**src/rtl/sample_sequencer_if.sv**
```systemverilog
// Triangle/box hand-off from the bounding-box stage and sample stream to sampletest.
// The master drives the R14 side; the slave (sequencer) drives the R15 side and halt.
interface sample_sequencer_if #(
  parameter int SIGFIG = 24,
  parameter int VERTS  = 3,
  parameter int AXIS   = 3,
  parameter int COLORS = 3
);
  logic signed [SIGFIG-1:0] tri_R14S    [VERTS][AXIS];
  logic        [SIGFIG-1:0] color_R14U  [COLORS];
  logic signed [SIGFIG-1:0] box_R14S    [2][2];
  logic                     validTri_R14H;
  logic        [3:0]        subSample_RnnnnU;

  logic                     halt_RnnnnH;
  logic signed [SIGFIG-1:0] tri_R15S    [VERTS][AXIS];
  logic        [SIGFIG-1:0] color_R15U  [COLORS];
  logic signed [SIGFIG-1:0] sample_R15S [2];
  logic                     validSamp_R15H;

  modport master (
    output tri_R14S, color_R14U, box_R14S, validTri_R14H, subSample_RnnnnU,
    input  halt_RnnnnH, tri_R15S, color_R15U, sample_R15S, validSamp_R15H
  );

  modport slave (
    input  tri_R14S, color_R14U, box_R14S, validTri_R14H, subSample_RnnnnU,
    output halt_RnnnnH, tri_R15S, color_R15U, sample_R15S, validSamp_R15H
  );
endinterface

```
**src/rtl/sample_sequencer.sv**
```systemverilog
// Walks every sample of a triangle's bounding box in row-major order, one per clock,
// at the MSAA sample spacing; stalls upstream while a box is being walked.
module sample_sequencer #(
  parameter int SIGFIG = 24,
  parameter int RADIX  = 10,
  parameter int VERTS  = 3,
  parameter int AXIS   = 3,
  parameter int COLORS = 3
) (
  input  logic              clk,
  input  logic              rst,
  sample_sequencer_if.slave bus
);
  typedef enum logic {WAIT_STATE = 1'b0, TEST_STATE = 1'b1} state_t;

  localparam logic signed [SIGFIG-1:0] STEP_1SPP  = SIGFIG'(1 << RADIX);
  localparam logic signed [SIGFIG-1:0] STEP_4SPP  = SIGFIG'(1 << (RADIX - 1));
  localparam logic signed [SIGFIG-1:0] STEP_16SPP = SIGFIG'(1 << (RADIX - 2));
  localparam logic signed [SIGFIG-1:0] STEP_64SPP = SIGFIG'(1 << (RADIX - 3));

  state_t                   state;
  logic signed [SIGFIG-1:0] ll_x, ll_y, ur_x, ur_y;
  logic signed [SIGFIG-1:0] step;
  logic signed [SIGFIG-1:0] samp_x, samp_y;
  logic                     box_inv;

  logic signed [SIGFIG-1:0] step_sel;
  logic signed [SIGFIG-1:0] x_next, y_next;
  logic                     x_end, y_end;

  always_comb begin
    case (bus.subSample_RnnnnU)
      4'b1000: step_sel = STEP_1SPP;
      4'b0100: step_sel = STEP_4SPP;
      4'b0010: step_sel = STEP_16SPP;
      4'b0001: step_sel = STEP_64SPP;
      default: step_sel = STEP_1SPP;
    endcase
  end

  always_comb begin
    x_next = samp_x + step;
    y_next = samp_y + step;
    x_end  = (x_next > ur_x);
    y_end  = (y_next > ur_y);
  end

  assign bus.halt_RnnnnH    = (state == TEST_STATE);
  assign bus.sample_R15S[0] = samp_x;
  assign bus.sample_R15S[1] = samp_y;

  always_ff @(posedge clk) begin
    if (rst) begin
      state              <= WAIT_STATE;
      bus.validSamp_R15H <= 1'b0;
      samp_x             <= '0;
      samp_y             <= '0;
      ll_x               <= '0;
      ll_y               <= '0;
      ur_x               <= '0;
      ur_y               <= '0;
      step               <= '0;
      box_inv            <= 1'b0;
      for (int v = 0; v < VERTS; v++)
        for (int a = 0; a < AXIS; a++)
          bus.tri_R15S[v][a] <= '0;
      for (int c = 0; c < COLORS; c++)
        bus.color_R15U[c] <= '0;
    end else begin
      case (state)
        WAIT_STATE: begin
          if (bus.validTri_R14H) begin
            for (int v = 0; v < VERTS; v++)
              for (int a = 0; a < AXIS; a++)
                bus.tri_R15S[v][a] <= bus.tri_R14S[v][a];
            for (int c = 0; c < COLORS; c++)
              bus.color_R15U[c] <= bus.color_R14U[c];
            ll_x               <= bus.box_R14S[0][0];
            ll_y               <= bus.box_R14S[0][1];
            ur_x               <= bus.box_R14S[1][0];
            ur_y               <= bus.box_R14S[1][1];
            // An inverted box on either axis yields only its LL sample.
            box_inv            <= (bus.box_R14S[1][0] < bus.box_R14S[0][0]) ||
                                  (bus.box_R14S[1][1] < bus.box_R14S[0][1]);
            step               <= step_sel;
            samp_x             <= bus.box_R14S[0][0];
            samp_y             <= bus.box_R14S[0][1];
            bus.validSamp_R15H <= 1'b1;
            state              <= TEST_STATE;
          end else begin
            bus.validSamp_R15H <= 1'b0;
          end
        end
        TEST_STATE: begin
          if (!x_end && !box_inv) begin
            samp_x             <= x_next;
            bus.validSamp_R15H <= 1'b1;
          end else if (!y_end && !box_inv) begin
            samp_x             <= ll_x;
            samp_y             <= y_next;
            bus.validSamp_R15H <= 1'b1;
          end else begin
            bus.validSamp_R15H <= 1'b0;
            state              <= WAIT_STATE;
          end
        end
        default: state <= WAIT_STATE;
      endcase
    end
  end
endmodule

```
**src/flat_wrapper.sv**
```systemverilog
// flat-port wrapper written by rule: the top's interface ports become plain ports
module sample_sequencer_flat 
#(
  parameter int SIGFIG = 24,
  parameter int RADIX  = 10,
  parameter int VERTS  = 3,
  parameter int AXIS   = 3,
  parameter int COLORS = 3
)
  (clk, rst, bus_tri_R14S, bus_color_R14U, bus_box_R14S, bus_validTri_R14H, bus_subSample_RnnnnU, bus_halt_RnnnnH, bus_tri_R15S, bus_color_R15U, bus_sample_R15S, bus_validSamp_R15H);
  sample_sequencer_if #(.SIGFIG(SIGFIG), .VERTS(VERTS), .AXIS(AXIS), .COLORS(COLORS)) bus_i ();
  input  logic clk;
  input  logic rst;
  input wire logic [$bits(bus_i.tri_R14S)-1:0] bus_tri_R14S;
  input wire logic [$bits(bus_i.color_R14U)-1:0] bus_color_R14U;
  input wire logic [$bits(bus_i.box_R14S)-1:0] bus_box_R14S;
  input wire logic [$bits(bus_i.validTri_R14H)-1:0] bus_validTri_R14H;
  input wire logic [$bits(bus_i.subSample_RnnnnU)-1:0] bus_subSample_RnnnnU;
  output wire logic [$bits(bus_i.halt_RnnnnH)-1:0] bus_halt_RnnnnH;
  output wire logic [$bits(bus_i.tri_R15S)-1:0] bus_tri_R15S;
  output wire logic [$bits(bus_i.color_R15U)-1:0] bus_color_R15U;
  output wire logic [$bits(bus_i.sample_R15S)-1:0] bus_sample_R15S;
  output wire logic [$bits(bus_i.validSamp_R15H)-1:0] bus_validSamp_R15H;
  assign bus_i.tri_R14S = {>>{bus_tri_R14S}};
  assign bus_i.color_R14U = {>>{bus_color_R14U}};
  assign bus_i.box_R14S = {>>{bus_box_R14S}};
  assign bus_i.validTri_R14H = bus_validTri_R14H;
  assign bus_i.subSample_RnnnnU = bus_subSample_RnnnnU;
  assign bus_halt_RnnnnH = bus_i.halt_RnnnnH;
  assign bus_tri_R15S = {>>{bus_i.tri_R15S}};
  assign bus_color_R15U = {>>{bus_i.color_R15U}};
  assign bus_sample_R15S = {>>{bus_i.sample_R15S}};
  assign bus_validSamp_R15H = bus_i.validSamp_R15H;
  sample_sequencer #(.SIGFIG(SIGFIG), .RADIX(RADIX), .VERTS(VERTS), .AXIS(AXIS), .COLORS(COLORS)) u_core (.clk(clk), .rst(rst), .bus(bus_i));
endmodule
```
**config.mk**
```make
export PLATFORM = ihp-sg13g2
export DESIGN_NAME = sample_sequencer_flat
export DESIGN_NICKNAME = d
export VERILOG_FILES = /design/src/rtl/sample_sequencer_if.sv /design/src/rtl/sample_sequencer.sv /design/src/flat_wrapper.sv
export SDC_FILE = /design/constraint.sdc
export NUM_CORES = 1
export LEC_CHECK = 0
export BUFFER_PORTS_ARGS = -buffer_cell sg13g2_buf_4
export CORE_UTILIZATION = 37
export CTS_CLUSTER_SIZE = 8
export DETAILED_ROUTE_END_ITERATION = 6
export GPL_TIMING_DRIVEN = 0
export PLACE_DENSITY_LB_ADDON = 0.3
export SYNTH_ARGS = -nofsm -noshare
export SYNTH_HDL_FRONTEND = slang
export SYNTH_SLANG_ARGS = --single-unit
```
**constraint.sdc**
```tcl
create_clock -name clk -period 2.85 [get_ports clk]
set_clock_uncertainty 0.15 [all_clocks]
set_input_delay 0.855 -clock clk [delete_from_list [all_inputs] [get_ports clk]]
set_output_delay 0.855 -clock clk [all_outputs]
set_load 0.01 [all_outputs]
```
==> Yosys cells after proc, flatten, opt, wreduce, memory -nomap -nowiden <==
Cells that the tools add are included.
{ "totals": {"memories": 0, "inputBits": 391, "ff_bits": 434, "wordCells": 56, "romBits": 0, "latch_bits": 0, "mem_bits_rw": 0} }
{ "op_classes": {"add_sub_neg": 2, "reduce_logical": 9, "shifts": 0, "order_cmp": 4, "n_bitwise": 1, "n_mux": 13, "eq_ne": 7, "mul": 0, "div_mod_pow": 0} }
{ "op_table": {"columns": ["cell", "n"], "rows": [
  ["24-bit two-way mux", 6],
  ["24-bit one-hot mux with 2 select lines", 2],
  ["24-bit adder", 2],
  ["24-bit > comparator", 2],
  ["24-bit less-than comparator", 2],
  ["11-bit one-hot mux with 3 select lines", 1],
  ["2-bit inequality test (second input constant)", 3],
  ["4-bit by 1-bit == test with 1-bit output (second input constant)", 1],
  ["4-bit by 2-bit == test with 1-bit output (second input constant)", 1],
  ["4-bit by 3-bit == test with 1-bit output (second input constant)", 1],
  ["2-bit AND reduction", 2],
  ["1-bit zero test", 3],
  ["1-bit two-way mux", 3],
  ["3-bit inequality test (second input constant)", 1],
  ["3-bit AND reduction", 1],
  ["1-bit logical AND", 2],
  ["1-bit one-hot mux with 2 select lines", 1],
  ["1-bit logical OR", 1],
  ["1-bit inverter", 1]
]} }

==> Depth between registers and ports, before layout <==
{ "depth": {"ltp_word": 7, "ltp_mapped": 21, "ltp_nobuf": 13} }

==> Worst setup path after synthesis <==
Ideal clock, no wire load.
{ "synth_path": {"kind": "flip-flop to flip-flop", "from": "reg u_core.samp_x[7]", "to": "reg u_core.samp_x[15]", "setup_slack_ps": 7, "required_ps": 2581, "stages_incl_launch_ff": 22, "n_path_buf": 8, "arrival_ps": 2574, "path_cell_list": "dfrbpq_1 > buf_16 > a22oi_1 > buf_4 > or4_1 > a221oi_1 > buf_8 > and4_1 > buf_1 > nand3_1 > buf_1 > xnor2_1 > nand2b_2 > nor4_2 > a221oi_1 > buf_4 > a221oi_1 > nor2_2 > buf_8 > buf_16 > mux2_1 > a21o_1"} }
{ "synth_via": {"elab_chain_len": 6, "elab_cells_between_ends": 8, "cone_classes": "add/sub (1); order compare (1); eq/ne (1); mux (2); reduce/logical (3)"} }
{ "synth_lines": {"columns": ["item", "line_no", "text"], "rows": [
  ["from (decl)", "sample_sequencer.sv:24", "logic signed [SIGFIG-1:0] samp_x, samp_y;"],
  ["from (signal assigned)", "sample_sequencer.sv:86", "samp_x <= bus.box_R14S[0][0];"],
  ["from (signal assigned)", "sample_sequencer.sv:96", "samp_x <= x_next;"],
  ["from (signal assigned)", "sample_sequencer.sv:99", "samp_x <= ll_x;"],
  ["24-bit adder (*)", "sample_sequencer.sv:42", "x_next = samp_x + step;"],
  ["24-bit > comparator", "sample_sequencer.sv:44", "x_end = (x_next > ur_x);"],
  ["1-bit zero test", "sample_sequencer.sv:95", "if (!x_end && !box_inv) begin"],
  ["1-bit logical AND", "sample_sequencer.sv:95", null],
  ["24-bit two-way mux or 3-bit inequality test (tied branches)", null, null],
  ["24-bit one-hot mux with 2 select lines or 2-bit AND reduction (tied branches)", null, null]
]} }
Every way passes the cells marked *; elsewhere a longest branch is shown, timed or not.
A chain may end at the register's enable or synchronous reset.

==> Worst setup path in the final report <==
{ "layout_path": {"from": "reg u_core.samp_x[7]", "to": "reg u_core.samp_y[17]"} }
{ "layout_via": {"elab_chain_len": 6} }
{ "layout_lines": {"columns": ["item", "line_no", "text"], "rows": [
  ["24-bit adder", "sample_sequencer.sv:42", null],
  ["24-bit > comparator", "sample_sequencer.sv:44", null],
  ["1-bit zero test", "sample_sequencer.sv:95", null],
  ["1-bit logical AND", "sample_sequencer.sv:95", null],
  ["2-bit inequality test (no line)", null, null],
  ["3-bit AND reduction (no line)", null, null],
  ["to (signal assigned)", "sample_sequencer.sv:87", "samp_y <= bus.box_R14S[0][1];"],
  ["to (signal assigned)", "sample_sequencer.sv:100", "samp_y <= y_next;"],
  ["to (decl)", "sample_sequencer.sv:24", null]
]} }
No other way between the ends.

==> reports/results.ini <==
[run_status]
status = finished, violations left
violations = negative setup slack

[detailed_routing]
antenna_left = 0
first_pass_iters = 5
route.detailed.drc = 0
num_vias = 22900
first_iter_violations = 1297
wl_metal2_mm = 66.34
vias_per_cell = 5.588
wl_metal4_mm = 5.030
wl_per_cell_um = 31.77
dr_wl_metal3_mm = 58.60
drt-total-wl_mm = 130.2

[floorplanning]
tap_cells = 0
die_h_um = 364.1
die_width_um = 364.1
initial_core_util_pct = 37.54
core-area_sq_um = 106700
num_io_pins = 729
row_count = 86
die-area_sq_um = 132500

[pwr]
total_power_mw = 17.83
pwr-share-seq_pct = 49.4
p_leak_nw = 3389
pwr_density_cell_nw_per_um2 = 303.2
p_int_mw = 13.72
combinationalPowerShare_pct = 21.7
swShare_pct = 23.01
p_clk_share_pct = 28.9
ir_drop_mv = 14.49
p_sw_mw = 4.103

[timing]
slew_viol_final = 0
rsz0062_at_grt = yes
tightest_slew_ns = 0.4287
slew_headroom_pct = 82.90
layout_min_cycle_time_ns = 3.093
fmax_mhz = 323.3
hold_violations = 0
drv_fanout = 0
finalWorstSetupSlack_ns = -0.2430
min_period_over_period_pct = 108.5
setup_viol = 41

[global_routing]
grt_use_metal2_pct = 29.72
grt.overflow.total = 0
grt_util_metal4_pct = 0.4862
grt_pass1_wl_mm = 183.4
grt_util_all_layers_pct = 12.37
grt_pass1_vias = 22740
grt_most_used_layer = Metal2
antenna_found_initial = 0
use_metal3_pct = 20.10
grt_max_degree = 9

[finish]
fin_area_sq_um = 58800
fill_cells = 6065
nNetsFinal = 4486
antenna_cells = 0
drive_above_1_share_pct = 21.86
fin_cells = 4098
syn_to_final_growth_pct = 46.78

[placed_design]
place_ws_ns = -1.074
hpwlAfterDp_mm = 108.4
gp_congestion = 0.6259
dp_cells = 3971
place_area_sq_um = 54690
io_buffers = 718

[worst_setup_path]
startpoint = u_core.samp_x[7]
path_cells = a22oi_1, or4_1, a221oi_1, buf_8, buf_16, nand3_1, buf_1, a221oi_1, nand4_1, a21o_1, a221oi_1, buf_4, a22oi_1, nand2b_1, buf_8, buf_16, buf_16, o21ai_1, a21oi_1
worstPathRequired_ns = 2.87
end_kind = register
slowest_stage = or4_1
reg2reg_from = u_core.samp_x[7]
cp.buffers_inverters = 7
cp.arrival_ns = 3.11
worst_setup_path_start_kind = register
crit_family = compound AO/OA/AOI/OAI gates
worstSetupPathType = register to register
crit_fanout = 8
max_stage_delay_ns = 0.23

[clocking]
htreeDepth = 3
cts.clk_slew.worst_paths_ns = 0.03
cts_inserted_buffers = 61
clockBufferDepth = 3
cts_hold_buf = 0
cts_root_buffer = buf_16
worstSkewPairLatency_ns = 0.30
tritoncts = built
cts.sinks = 414

[yosys]
synth_top_area_share_pct = 50.63
yosysSeqAreaShare_pct = 50.63
netlist_area_sq_um = 40060
post_synth.cell_area_avg_sq_um = 14.99
synth_cells = 2673
synth_area_leaders = dfrbpq_1 (51%), nand2_1 (15%), a21oi_1 (10%)
synth_top_area_cell = dfrbpq_1
synth-seq-cells = 414
ys.warnings.count = 1
synthDistinctLibCells = 38

[flow_run]
cap_violations = 0

[min_path]
hold_path_class = register to register
hp-start = u_core.bus.tri_R15S[191]

-- power groups by stage --
| stage | sequential [mW] | clock [mW] | combinational, mW |
|---|---|---|---|
| after global placement | 8.84 | 0 | 3.37 |
| after global routing | 8.84 | 5.39 | 4.19 |
| final | 8.80 | 5.15 | 3.87 |
| after detailed placement | 8.86 | 0 | 3.57 |
| after CTS | 8.80 | 5.17 | 3.80 |
| after floorplan | 8.89 | 0 | 1.75 |
-- synthesized netlist by cell type --
cell	n
buf_8	8
xnor2_1	40
or4_1	11
nor2b_1	57
nand3b_1	23
a22oi_1	40
a21o_1	31
xor2_1	17
nor3_1	33
nor2_1	97
nor2b_2	2
nand2_2	1
buf_2	23
or2_1	10
nand2b_1	55
buf_1	213
nor4_2	2
and3_1	5
a21oi_2	1
inv_1	72
a221oi_1	45
nor3_2	3
mux2_1	20
nor4_1	16
nand2b_2	1
nand2_1	801
and2_1	20
buf_16	3
tiehi	1
buf_4	9
nand3_1	36
and4_1	8
dfrbpq_1	414
a21oi_1	440
nand4_1	27
o21ai_1	82
or3_1	5
nor2_2	1
-- through the flow --
step                      hold slack (ns)  util [%]  setup TNS, ns
final                              0.1431     55.09         -7.713
after global routing               0.1536     55.09         -12.29
after CTS                          0.1470     54.81         -5.649
after detailed placement           0.1398     51.24         -42.24
after global placement             0.1369     50.11         -11.62
after floorplan                    0.1273         -              0
-- timing repair --
| item | in CTS | in global routing |
|---|---|---|
| gates resized for setup | 83 | 34 |
| pin swaps | 41 | 37 |
| setup buffers | 55 | 19 |
| setup endpoints to repair | 42 | 43 |
| hold endpoints to repair | 0 | 0 |
-- worst reg2reg max path: cells and delay by family (launching register included) --
kind | cells | stage delay, ns
and+or+nand+nor | 4 | 0.69
DFF | 1 | 0.19
AOI/OAI and AO/OA | 8 | 1.19
buffers and inverters | 7 | 0.72
-- logic make-up after synthesis --
logic type | Yosys count | share of synthesized area, %
multiplexers | 20 | 0.9058
other | 1 | 0.01812
AO/OA/AOI/OAI | 639 | 15.55
AND/OR/NAND/NOR | 1214 | 24.34
XOR/XNOR | 57 | 2.065
flip-flops | 414 | 50.63
buffers and inverters | 328 | 6.495
-- flip-flops by register name, indices dropped and copies added, names as in the netlist, 4 cells and up --
signal	cells
u_core.bus.tri_R15S	216
u_core.bus.color_R15U	72
u_core.ll_x	24
u_core.samp_x	24
u_core.samp_y	24
u_core.ur_x	24
u_core.ur_y	24
u_core.step	4
-- final timing paths --
kind | to | slack (ns) | cells after the start
worst max-delay path | u_core.samp_y[17] | -0.24 | 19
worst min register to register | u_core.bus.tri_R15S[191] | 0.14 | 2
worst max register to register | u_core.samp_y[17] | -0.24 | 19
worst min-delay path | u_core.bus.tri_R15S[191] | 0.14 | 2
-- cell type report --
class,instances,area (sq um),area share (%)
plain buffers,249,2253,3.832
clock buffers,65,2948,5.014
clock inverters,1,7.258,0.01234
inverters,72,393.7,0.6696
multi-input cells,1930,17270,29.36
flip-flops and latches,414,20290,34.51
tie cells,414,3005,5.110
repair buffers,953,12640,21.49
-- cell usage in the layout (no fill, tap or decap), drive strengths merged, types with 45 or more instances in the layout --
| cell type | Yosys | final |
|---|---|---|
| buf | 256 | 1267 |
| nand2 | 802 | 802 |
| a21oi | 441 | 441 |
| tiehi | 1 | 414 |
| dfrbpq | 414 | 414 |
| nor2 | 98 | 98 |
| o21ai | 82 | 82 |
| inv | 72 | 73 |
| nor2b | 59 | 59 |
| nand2b | 56 | 56 |
| a221oi | 45 | 45 |
-- metal layers --
layer   share of wire [%]  up-vias
Metal1                  -    11660
Metal2                 51    10630
Metal3                 45      599
Metal4                3.9        8
Metal5               0.16        -
Note: power is estimated with default switching activity, not from simulation.
